`src/rtl/tlul_uart_debug_master.sv`:
```
// tlul_uart_debug_master
// Turns a UART byte stream into single-beat 32-bit TL-UL Get/PutFullData
// requests and returns status (plus read data) as bytes.
//
// Frame from host : cmd ('R'=0x52 / 'W'=0x57), addr[7:0..31:24], (W) data[7:0..31:24]
// Reply to host   : status, (R) data[7:0..31:24]
//   status 0x00 ok, 0x01 denied, 0x02 corrupt read data,
//          0x03 misaligned address, 0xFE inter-byte timeout, 0xFF bad command
//
// Ports
//   dbg_clock_i / dbg_reset_i   clock, synchronous active-high reset
//   rx_*                        byte stream from the UART receiver FIFO
//   tx_*                        byte stream to the UART transmitter FIFO
//   dbg_a_* / dbg_d_*           TL-UL master A and D channels
//   busy_o                      high while a frame or transaction is in progress
//
// state  | meaning
// IDLE   | waiting for a command byte
// ADDR   | collecting the 4 address bytes
// DATA   | collecting the 4 write-data bytes
// REQ    | A-channel request offered, waiting for a_ready
// WAIT_D | waiting for the single outstanding D response
// RESP   | shifting reply bytes out to the tx FIFO

module tlul_uart_debug_master #(
    parameter int TL_RS     = 4,
    parameter int TL_SZ     = 4,
    parameter int AW        = 32,
    parameter int SOURCE_ID = 0,
    parameter int TIMEOUT   = 65535
) (
    input  logic             dbg_clock_i,
    input  logic             dbg_reset_i,
    input  logic [7:0]       rx_data_i,
    input  logic             rx_valid_i,
    output logic             rx_ready_o,
    output logic [7:0]       tx_data_o,
    output logic             tx_valid_o,
    input  logic             tx_ready_i,
    output logic [2:0]       dbg_a_opcode,
    output logic [2:0]       dbg_a_param,
    output logic [TL_SZ-1:0] dbg_a_size,
    output logic [TL_RS-1:0] dbg_a_source,
    output logic [AW-1:0]    dbg_a_address,
    output logic [3:0]       dbg_a_mask,
    output logic [31:0]      dbg_a_data,
    output logic             dbg_a_corrupt,
    output logic             dbg_a_valid,
    input  logic             dbg_a_ready,
    input  logic [2:0]       dbg_d_opcode,
    input  logic [1:0]       dbg_d_param,
    input  logic [TL_SZ-1:0] dbg_d_size,
    input  logic [TL_RS-1:0] dbg_d_source,
    input  logic             dbg_d_denied,
    input  logic [31:0]      dbg_d_data,
    input  logic             dbg_d_corrupt,
    input  logic             dbg_d_valid,
    output logic             dbg_d_ready,
    output logic             busy_o
);

    localparam int            TW      = $clog2(TIMEOUT + 1);
    localparam logic [TW-1:0] TO_LAST = TW'(TIMEOUT - 1);
    localparam logic [7:0]    CMD_RD  = 8'h52;
    localparam logic [7:0]    CMD_WR  = 8'h57;

    typedef enum logic [2:0] {
        ST_IDLE,
        ST_ADDR,
        ST_DATA,
        ST_REQ,
        ST_WAIT_D,
        ST_RESP
    } state_e;

    state_e        state_q;
    logic [1:0]    cnt_q;
    logic [TW-1:0] to_q;
    logic [31:0]   addr_q;
    logic [31:0]   wdata_q;
    logic          is_wr_q;
    logic [39:0]   resp_q;     // reply bytes, next byte to send in [7:0]
    logic [2:0]    left_q;     // reply bytes still to send
    logic          rx_ready_q;
    logic          tx_valid_q;
    logic          a_valid_q;
    logic          d_ready_q;

    logic          rx_fire;
    logic [7:0]    d_status;

    assign rx_fire  = rx_valid_i & rx_ready_q;
    assign d_status = dbg_d_denied                ? 8'h01 :
                      (!is_wr_q && dbg_d_corrupt) ? 8'h02 : 8'h00;

    always_ff @(posedge dbg_clock_i) begin
        if (dbg_reset_i) begin
            state_q    <= ST_IDLE;
            cnt_q      <= '0;
            to_q       <= '0;
            addr_q     <= '0;
            wdata_q    <= '0;
            is_wr_q    <= 1'b0;
            resp_q     <= '0;
            left_q     <= '0;
            rx_ready_q <= 1'b0;
            tx_valid_q <= 1'b0;
            a_valid_q  <= 1'b0;
            d_ready_q  <= 1'b0;
        end else begin
            case (state_q)
                ST_IDLE: begin
                    rx_ready_q <= 1'b1;
                    if (rx_fire) begin
                        if (rx_data_i == CMD_RD || rx_data_i == CMD_WR) begin
                            is_wr_q <= (rx_data_i == CMD_WR);
                            cnt_q   <= '0;
                            to_q    <= '0;
                            state_q <= ST_ADDR;
                        end else begin
                            rx_ready_q <= 1'b0;
                            resp_q     <= {32'h0, 8'hFF};
                            left_q     <= 3'd1;
                            tx_valid_q <= 1'b1;
                            state_q    <= ST_RESP;
                        end
                    end
                end

                ST_ADDR, ST_DATA: begin
                    // An accepted byte takes priority over a coinciding timeout.
                    if (rx_fire) begin
                        to_q  <= '0;
                        cnt_q <= cnt_q + 2'd1;
                        if (state_q == ST_ADDR) begin
                            addr_q[{cnt_q, 3'b000} +: 8] <= rx_data_i;
                        end else begin
                            wdata_q[{cnt_q, 3'b000} +: 8] <= rx_data_i;
                        end
                        if (cnt_q == 2'd3) begin
                            if (state_q == ST_ADDR && is_wr_q) begin
                                state_q <= ST_DATA;
                            end else begin
                                rx_ready_q <= 1'b0;
                                // Byte 0 of the address is already stored here.
                                if (addr_q[1:0] != 2'b00) begin
                                    resp_q     <= {32'h0, 8'h03};
                                    left_q     <= 3'd1;
                                    tx_valid_q <= 1'b1;
                                    state_q    <= ST_RESP;
                                end else begin
                                    a_valid_q <= 1'b1;
                                    state_q   <= ST_REQ;
                                end
                            end
                        end
                    end else if (to_q == TO_LAST) begin
                        rx_ready_q <= 1'b0;
                        resp_q     <= {32'h0, 8'hFE};
                        left_q     <= 3'd1;
                        tx_valid_q <= 1'b1;
                        state_q    <= ST_RESP;
                    end else begin
                        to_q <= to_q + TW'(1);
                    end
                end

                ST_REQ: begin
                    if (dbg_a_ready) begin
                        a_valid_q <= 1'b0;
                        d_ready_q <= 1'b1;
                        state_q   <= ST_WAIT_D;
                    end
                end

                ST_WAIT_D: begin
                    if (dbg_d_valid) begin
                        d_ready_q  <= 1'b0;
                        tx_valid_q <= 1'b1;
                        if (is_wr_q) begin
                            resp_q <= {32'h0, d_status};
                            left_q <= 3'd1;
                        end else begin
                            resp_q <= {dbg_d_data, d_status};
                            left_q <= 3'd5;
                        end
                        state_q <= ST_RESP;
                    end
                end

                ST_RESP: begin
                    if (tx_ready_i) begin
                        resp_q <= {8'h00, resp_q[39:8]};
                        left_q <= left_q - 3'd1;
                        if (left_q == 3'd1) begin
                            tx_valid_q <= 1'b0;
                            rx_ready_q <= 1'b1;
                            state_q    <= ST_IDLE;
                        end
                    end
                end

                default: state_q <= ST_IDLE;
            endcase
        end
    end

    assign rx_ready_o    = rx_ready_q;
    assign tx_valid_o    = tx_valid_q;
    assign tx_data_o     = resp_q[7:0];
    assign dbg_a_opcode  = is_wr_q ? 3'd0 : 3'd4;
    assign dbg_a_param   = 3'd0;
    assign dbg_a_size    = TL_SZ'(2);
    assign dbg_a_source  = TL_RS'(SOURCE_ID);
    assign dbg_a_address = addr_q[AW-1:0];
    assign dbg_a_mask    = 4'hF;
    assign dbg_a_data    = wdata_q;
    assign dbg_a_corrupt = 1'b0;
    assign dbg_a_valid   = a_valid_q;
    assign dbg_d_ready   = d_ready_q;
    assign busy_o        = (state_q != ST_IDLE);

    // Response metadata not needed with a single outstanding transaction.
    logic unused_d;
    assign unused_d = ^{dbg_d_opcode, dbg_d_param, dbg_d_size, dbg_d_source, addr_q};

endmodule

```
`config.mk`:
```
export PLATFORM = asap7
export DESIGN_NAME = tlul_uart_debug_master
export DESIGN_NICKNAME = d
export VERILOG_FILES = /design/src/rtl/tlul_uart_debug_master.sv
export SDC_FILE = /design/constraint.sdc
export NUM_CORES = 1
export LEC_CHECK = 0
export BUFFER_PORTS_ARGS = -buffer_cell BUFx4_ASAP7_75t_R
export CAP_MARGIN = 20
export CORE_MARGIN = 1
export CORE_UTILIZATION = 55
export CORNER = BC
export DETAILED_ROUTE_END_ITERATION = 7
export PLACE_DENSITY = 0.84
export SLEW_MARGIN = 10
export SYNTH_ARGS = -nofsm -noshare
export SYNTH_HDL_FRONTEND = slang
export SYNTH_SLANG_ARGS = --single-unit
```
`constraint.sdc`:
```
# times in ps, capacitances in fF
create_clock -name dbg_clock_i -period 310 [get_ports dbg_clock_i]
set_input_delay 31 -clock dbg_clock_i [delete_from_list [all_inputs] [get_ports dbg_clock_i]]
set_output_delay 31 -clock dbg_clock_i [all_outputs]
set_load 1 [all_outputs]
```
==> metrics.cfg, run 1 <==
[status]
status = finished clean

[worst_setup_path]
path_class = flop to flop
rrSetupSlack_ps = 21
setup.worst_path.start_class = flop
cp-end-kind = flop
ff2ff_path_depth = 6
cp_max_fo = 36
required_ps = 368
critPathArrivalTime_ps = 347

[clock_tree]
clock_tree.buffer_depth = 2
cts_buffers = 17
h-tree-depth = 4
cts_root_buffer = BUFx4
cts.clk_slew.worst_paths_ps = 11
cts_tree = done
numClockSinks = 133
clk_latency_ps = 62

[timing]
finalMaxSlewViolations = 0
relSlewSlack = 0.651
max_freq_ghz = 3.46
min_period_ps = 289
setup_viol = 0
rsz0062_at_grt = false
timing.final.hold_violations = 0
worst_pin_slew_ps = 112
finalCritPeriodShare = 0.932
skew_ps = 4.10
setup_tns_ps = 0

[detailed_routing]
viasPerCell = 7.31
wl_per_cell_um = 2.01
first_iter_violations = 275
drtPass1Iterations = 6
wl_m2_um = 670
route.detailed.drc = 0
num_vias = 6955
routed_wl_mm = 1.91
ant_nets = 0
wl_m4_um = 271
wl_m3_um = 894

[floorplanning]
io_pins = 157
num_rows = 47
coreArea_um2 = 164
dieWidth_um = 15.0
dieArea_um2 = 225
fp.dieH_um = 15.0
start_util = 0.566

[logic_synthesis]
synth.top_cell.area_share = 0.416
yosys_warnings = 1
yosys.area.top_type = DFFHQNx1
synthCells = 747
synth_area_um2 = 93.2
synthTopCellsByArea = DFFHQNx1 42%, OA211x2 13%, NAND2x1 7.6%
syn_avg_cell_area_um2 = 0.125
ys_types = 32
yosysSeqAreaShare = 0.416
async_reset_ff_frac = 0
dominantRegCellSynth = DFFHQNx1
ys_seq_elements = 133

[global_routing]
grt-ovfl-total = 0
grt_pass1_wl_mm = 3.07
track_usage = 0.103
grt_max_degree = 64
grt_pass1_vias = 6435

[power]
power_density_mw_per_mm2 = 21900
ir_drop_mv = 8.53
p_leak_uw = 0.0708
total_power_uw = 2430

[cells_and_area]
diodes = 0
final_common_cell = DFFHQNx1
nets = 907
nFillCells = 748
layout-drive-gt1-share = 0.393
area_growth_syn_to_layout_pct = 19.4
final_cell_mix = 133 x DFFHQNx1, 131 x INVx1, 126 x BUFx4, 103 x OA211x2, 81 x NAND2x1

[hold_path]
hp-class = input port to flop
hold_depth = 2

[flow_run]
max_cap_viol_count = 0

[place]
gp_congestion = 0.574
numPortBuffers = 125
dp_hpwl_mm = 1.33

[flip-flops by register name (all words and copies together) (netlist names)]
| signal | flops |
|---|---|
| cnt_q | 2 |
| dbg_a_address | 32 |
| dbg_a_data | 32 |
| dbg_a_valid | 1 |
| dbg_d_ready | 1 |
| is_wr_q | 1 |
| left_q | 3 |
| resp_q | 40 |
| rx_ready_o | 1 |
| state_q | 3 |
| to_q | 16 |
| tx_valid_o | 1 |
[cells by family (layout without fill, tap and decap cells)]
kind of cell | after synthesis | in the layout | share of synthesized area
AO/OA/AOI/OAI | 194 | 194 | 0.254
buffers and inverters | 220 | 315 | 0.132
XOR/XNOR | 4 | 4 | 0.00689
other | 2 | 18 | 0.000939
flip-flops | 133 | 133 | 0.416
AND/OR/NAND/NOR | 194 | 194 | 0.189
[worst paths after layout]
kind / startpoint / to
worst min register to register: resp_q[2] / resp_q[2]
worst max register to register: to_q[4] / resp_q[1]
worst max-delay path: to_q[4] / resp_q[1]
worst min-delay path: rx_data_i[5] / dbg_a_data[13]
[worst max-delay path: stages (launching register included)]
cell	delay, ps
DFFHQNx1	47
OR4x1	40
OR5x1	43
OA211x2	31
OR3x2	56
OR5x1	39
OA211x2	26
[synthesized netlist by cell type, drive strengths merged, types with 3 or more instances]
cell    count
AOI221      7
AOI21      11
DFFHQN    133
OR4        16
OR2         8
AND2       17
OR3        17
BUF        88
AO221      26
OA211     103
OR5         4
AO21       15
XNOR2       3
AND3       27
AND4        7
OAI21       7
INV       132
NOR2       13
AOI211      3
OA21       18
NAND2      81
[area by class of cell]
cell class,count,area (um2),share of cell area
Tie cell,18,0.787,0.00708
Clock buffer,24,5.58,0.0502
Tap cell,94,2.74,0.0246
Sequential cell,133,38.8,0.349
Clock inverter,7,0.569,0.00511
Inverter,132,5.79,0.0520
Timing Repair Buffer,152,15.0,0.135
Multi-Input combinational cell,392,42.0,0.377
[power breakdown]
| group | internal, uW | switching (uW) | leakage [uW] |
|---|---|---|---|
| logic | 381 | 404 | 0.0432 |
| clock network | 525 | 278 | 0.00584 |
| registers | 794 | 51.1 | 0.0218 |
| total | 1700 | 733 | 0.0708 |
[per-stage QoR]
step | area, um2 | cells | util | hold slack (ps) | worst slack, ps
after CTS | 111 | 948 | 0.675 | 0.134 | 22.4
after detailed placement | 104 | 905 | 0.632 | 41.9 | 18.5
after global routing | 111 | 952 | 0.676 | 0.385 | 10.8
after global placement | 104 | 905 | 0.632 | 42.3 | 22.0
final | 111 | 952 | 0.676 | 3.29 | 21.0
after floorplan | 93.9 | 763 | - | 40.6 | 49.0
[repair_timing]
action	4_1_cts	5_1_grt
setup endpoints to repair	0	0
resized for setup	0	0
setup buffers	0	0
hold buffers	12	4
endpoints found under the hold margin	28	11
[routing by layer]
layer,part of all wire,GRT usage,vias up
M7,0,0,-
M6,0,0,0
M5,0.040,0.0329,0
M4,0.14,0.0473,96
M3,0.47,0.195,570
M2,0.35,0.231,3598
M1,-,-,2691
Power figures use the tool's default switching activity.
==> run 2, diff against run 1 <==
CTS_BUF_LIST = BUFx8_ASAP7_75t_R   (was default)
==> run 2 against run 1 <==
Compared with the run above: clock skew fell by 0.18 ps; utilization shrank 1.8 points; critical path depth is the same; critical path type unchanged.
==> metrics.cfg, run 2 (same netlist as run 1, synthesis figures left out) <==
[status]
status = finished clean

[clock_tree]
numClockSinks = 133  ; unchanged
hold_buffers = 0  ; -12
h-tree-depth = 4  ; unchanged
post-cts-setup-buffers = 0  ; unchanged
clk_latency_ps = 47  ; -14 ps
cts.clk_slew.worst_paths_ps = 13  ; +2 ps
clock_tree.buffer_depth = 2  ; unchanged
cts_resized = 0  ; unchanged
cts_root_buffer = BUFx8
cts_tree = done
cts_buffers = 17  ; unchanged

[timing]
rsz0062_at_grt = false
setup_viol = 0  ; unchanged
finalMaxSlewViolations = 0  ; unchanged
setup_tns_ps = 0  ; unchanged
worst_pin_slew_ps = 114  ; +2.19 ps
finalCritPeriodShare = 0.925  ; -0.00752
timing.final.hold_violations = 0  ; unchanged
max_freq_ghz = 3.49  ; +0.81%
setup_slack_ps = 23.3  ; +2.33 ps
relSlewSlack = 0.644  ; -0.00684
skew_ps = 3.92  ; -0.178 ps
min_period_ps = 287  ; -2.33 ps

[worst_setup_path]
regToRegStartpoint = to_q[4]
cp_slowest_stage_delay_ps = 56  ; about the same
path_class = flop to flop
crit_slowest_cell = OR3x2
cp_max_fo = 36  ; unchanged
path_cells = OR4x1 -> OR5x1 -> OA211x2 -> OR3x2 -> OR5x1 -> OA211x2
cp-end-kind = flop
required_ps = 355  ; -13 ps
rrSetupSlack_ps = 23  ; +2 ps
startpoint = to_q[4]
critPathArrivalTime_ps = 332  ; -15 ps
setup.worst_path.start_class = flop

[power]
power_density_mw_per_mm2 = 20200  ; -7.6%
ir_drop_mv = 7.63  ; -10%
p_leak_uw = 0.0679  ; -4.2%

[cells_and_area]
max_flop_register = resp_q
nets = 891  ; -1.8%
final_common_cell = DFFHQNx1
nFillCells = 782  ; +4.5%
area_growth_syn_to_layout_pct = 16.2
diodes = 0  ; unchanged
final_cell_mix = 133 x DFFHQNx1, 131 x INVx1, 125 x BUFx4, 103 x OA211x2, 81 x NAND2x1
layout-drive-gt1-share = 0.381  ; -0.0115
largest_reg_flops = 40  ; unchanged

[floorplanning]
io_pins = 157  ; unchanged
dieArea_um2 = 225  ; unchanged
num_rows = 47  ; unchanged
start_util = 0.566  ; unchanged
coreArea_um2 = 164  ; unchanged
dieWidth_um = 15.0  ; unchanged
fp.dieH_um = 15.0  ; unchanged

[global_routing]
grt-ovfl-total = 0  ; unchanged
grt_pass1_wl_mm = 3.03  ; -1.4%
track_usage = 0.101  ; -0.00164
grt_max_degree = 64  ; unchanged
grt_pass1_vias = 6373  ; -0.96%

[detailed_routing]
num_vias = 6946  ; -0.13%
drtPass1Iterations = 4  ; -2
routed_wl_mm = 1.89  ; -1.3%
viasPerCell = 7.42  ; +1.6%
ant_nets = 0  ; unchanged
first_iter_violations = 265  ; -3.6%
wl_per_cell_um = 2.02  ; +0.38%
route.detailed.drc = 0  ; unchanged

[flow_run]
max_cap_viol_count = 0  ; unchanged

[hold_path]
hp-class = input port to flop
hp-start = dbg_reset_i

[place]
dp_hpwl_mm = 1.33  ; unchanged
gp_congestion = 0.574  ; unchanged
place_ws_ps = 18.5  ; unchanged
numPortBuffers = 125  ; unchanged

## run 2: per-stage QoR
step	hold WS [ps]	instances	util	power, uW	area, um2
6_report	7.41	936	0.658	2190	108
5_1_grt	6.43	936	0.658	2250	108
4_1_cts	7.13	936	0.658	2190	108
3_5_place_dp	41.9	905	0.632	1640	104
3_3_place_gp	42.3	905	0.632	1630	104
2_1_floorplan	40.6	763	-	1550	93.9
## run 2: worst paths after layout
check | end | cells past startpoint
setup reg to reg | resp_q[1] | 6
hold / removal | state_q[0] | 2
setup / recovery | resp_q[1] | 6
hold reg to reg | resp_q[2] | 1
## run 2: power by group
| group | leakage, uW | switching [uW] | internal [uW] | total, uW |
|---|---|---|---|---|
| combinational | 0.0425 | 402 | 378 | 780 |
| clock | 0.00359 | 265 | 297 | 561 |
| sequential | 0.0218 | 51.3 | 794 | 845 |
## run 2: final cells by class
cell class	count	area, um2	share of cell area
well taps	94	2.74	0.0253
flip-flops and latches	133	38.8	0.358
multi-input cells	392	42.0	0.388
clock inverters	12	0.977	0.00903
clock buffers	19	3.32	0.0307
tie cells	18	0.787	0.00727
repair buffers	136	13.8	0.128
inverters	132	5.79	0.0535
## run 2: worst max-delay path, delay by kind of cell, from the launching register on
kind	cells	cell delay, ps
compound gates	2	56
flops	1	47
simple gates	4	177
## run 2: layer usage
metal	up-vias	GRT usage	wire, um
M1	2659	-	-
M2	3658	0.229	679
M3	535	0.191	882
M4	94	0.0452	247
M5	0	0.0333	79
M6	0	0	0
M7	-	0	0
==> run 3, diff against run 2 <==
CELL_PAD_IN_SITES_DETAIL_PLACEMENT = 0   (was default)
CELL_PAD_IN_SITES_GLOBAL_PLACEMENT = 1   (was default)
CORE_UTILIZATION = 44   (was 55)
PLACE_DENSITY = 0.86   (was 0.84)
SKIP_CTS_REPAIR_TIMING = 1   (was default)
==> run 3 against run 2 <==
Compared with the run above: utilization shrank 12 points; sequential share of layout area down 0.97 points; critical path type unchanged; worst hold slack worse by 3.1 ps; register-to-register slack better by 9 ps; first-iteration DRC count down 17%.
==> metrics.cfg, run 3 (same netlist as run 1, synthesis figures left out) <==
[global_routing]
gr-usage-m3 = 0.142  ; -0.0496
track_usage = 0.0822  ; -0.0192
grt_use_m4 = 0.0383  ; -0.00697
grt_pass1_wl_mm = 2.96  ; -2.1%
grt_pass1_vias = 5910  ; -7.3%
grt-ovfl-total = 0  ; unchanged
grt_max_degree = 50  ; -22%
grt_util_m2 = 0.198  ; -0.0303
busiest_layer = M2

[floorplanning]
fp.dieH_um = 16.6  ; +10%
num_rows = 53  ; +13%
io_pins = 157  ; unchanged
dieWidth_um = 16.6  ; +10%
dieArea_um2 = 274  ; +22%
coreArea_um2 = 207  ; +26%
start_util = 0.450  ; -0.117

[hold_path]
hp-class = input port to flop

[place]
dp_hpwl_mm = 1.31  ; -1.7%
gp_congestion = 0.532  ; -7.3%
numPortBuffers = 125  ; unchanged
place_ws_ps = 29.1  ; +10.6 ps

[worst_setup_path]
path_class = flop to flop
critPathTopFamily = simple AND/OR/NAND/NOR gates
setup.worst_path.start_class = flop
crit_slowest_cell = DFFHQNx1
required_ps = 355  ; about the same
cp_slowest_stage_delay_ps = 48  ; -8 ps
cp_max_fo = 26  ; -28%
path_cells = OR4x1 -> OR5x1 -> OA211x2 -> OR3x2 -> BUFx6f -> AO221x1 -> OA211x2
crit_path_frequent_cell = OA211x2
crit_buf_inv = 1  ; +1
cp-end-kind = flop
critPathArrivalTime_ps = 323  ; -8 ps

[cells_and_area]
max_flop_register = resp_q
area_growth_syn_to_layout_pct = 19.4
nFillCells = 1075  ; +37%
regArea_um2 = 38.8  ; unchanged
nets = 893  ; +0.22%
multi_input_area_um2 = 42.0  ; unchanged
final_cell_mix = 133 x DFFHQNx1, 131 x INVx1, 125 x BUFx4, 103 x OA211x2, 81 x NAND2x1
final_common_cell = DFFHQNx1
diodes = 0  ; unchanged
layout-drive-gt1-share = 0.383  ; +0.00220
post-route-util = 0.537  ; -0.121
largest_reg_flops = 40  ; unchanged

[clock_tree]
cts_buffers = 17  ; unchanged
cts_root_buffer = BUFx8
clock_tree.buffer_depth = 2  ; unchanged
cts_tree = done
cts.clk_slew.worst_paths_ps = 14  ; about the same
h-tree-depth = 4  ; unchanged
clk_latency_ps = 48  ; about the same
numClockSinks = 133  ; unchanged

[timing]
min_period_ps = 278  ; -8.63 ps
max_freq_ghz = 3.60  ; +3.1%
setup_viol = 0  ; unchanged
relSlewSlack = 0.648  ; +0.00378
worst_pin_slew_ps = 113  ; -1.21 ps
finalCritPeriodShare = 0.897  ; -0.0278
timing.final.hold_violations = 0  ; unchanged
skew_ps = 3.27  ; -0.647 ps
setup_slack_ps = 31.9  ; +8.63 ps
setup_tns_ps = 0  ; unchanged
whs_ps = 4.32  ; -3.08 ps
finalMaxSlewViolations = 0  ; unchanged
rsz0062_at_grt = false

[detailed_routing]
wl_m2_um = 770  ; +13%
wl_per_cell_um = 1.99  ; -1.6%
drtPass1Iterations = 4  ; unchanged
num_vias = 6742  ; -2.9%
route.detailed.drc = 0  ; unchanged
first_iter_violations = 220  ; -17%
viasPerCell = 7.09  ; -4.5%
routed_wl_mm = 1.89  ; unchanged
wl_m4_um = 217  ; -12%
ant_nets = 0  ; unchanged
wl_m3_um = 823  ; -6.7%

[flow_run]
max_cap_viol_count = 0  ; unchanged

[power]
p_switching_uw = 786  ; +9.4%
p_comb_frac = 0.347  ; -0.010
pwr-share-clk = 0.279  ; +0.022
power_density_mw_per_mm2 = 20300  ; +0.39%
p_sw_frac = 0.348  ; +0.0198
pwr-share-seq = 0.374  ; -0.012
p_leak_uw = 0.0688  ; +1.4%
ir_drop_mv = 8.38  ; +9.8%
power.internal_uw = 1470  ; +0.15%
total_power_uw = 2260  ; +3.2%

[status]
status = finished clean

==> run 3: power groups by stage <==
stage,Combinational [uW],Sequential [uW],Clock (uW)
final,783,844,630
after global placement,778,866,0
after CTS,784,844,635
after global routing,819,847,657
after floorplan,700,847,0
after detailed placement,782,866,0
==> run 3: layout make-up <==
class / instances / share of cell area
multi-input combinational: 392 / 0.378
sequential: 133 / 0.349
timing repair buffer: 138 / 0.127
inverter: 132 / 0.0520
clock inverter: 15 / 0.0332
tap: 106 / 0.0278
clock buffer: 17 / 0.0267
tie: 18 / 0.00708
==> run 3: worst paths after layout <==
| kind | slack, ps | end | start | cells past startpoint |
|---|---|---|---|---|
| hold reg to reg | 42 | resp_q[2] | resp_q[2] | 1 |
| setup / recovery | 32 | resp_q[28] | to_q[4] | 7 |
| setup reg to reg | 32 | resp_q[28] | to_q[4] | 7 |
| hold / removal | 4 | tx_valid_o | dbg_reset_i | 2 |
==> run 3: routing by layer <==
layer / share of wire / vias up
M2: 0.41 / 3569
M7: 0 / -
M5: 0.040 / 2
M6: 0 / 0
M3: 0.44 / 411
M1: - / 2664
M4: 0.11 / 96
==> run 3: stage by stage <==
step / instance area (um2) / cells
global placement: 105 / 919
detailed placement: 105 / 919
CTS: 111 / 951
finish: 111 / 951
global route: 111 / 951
floorplan: 93.9 / 763
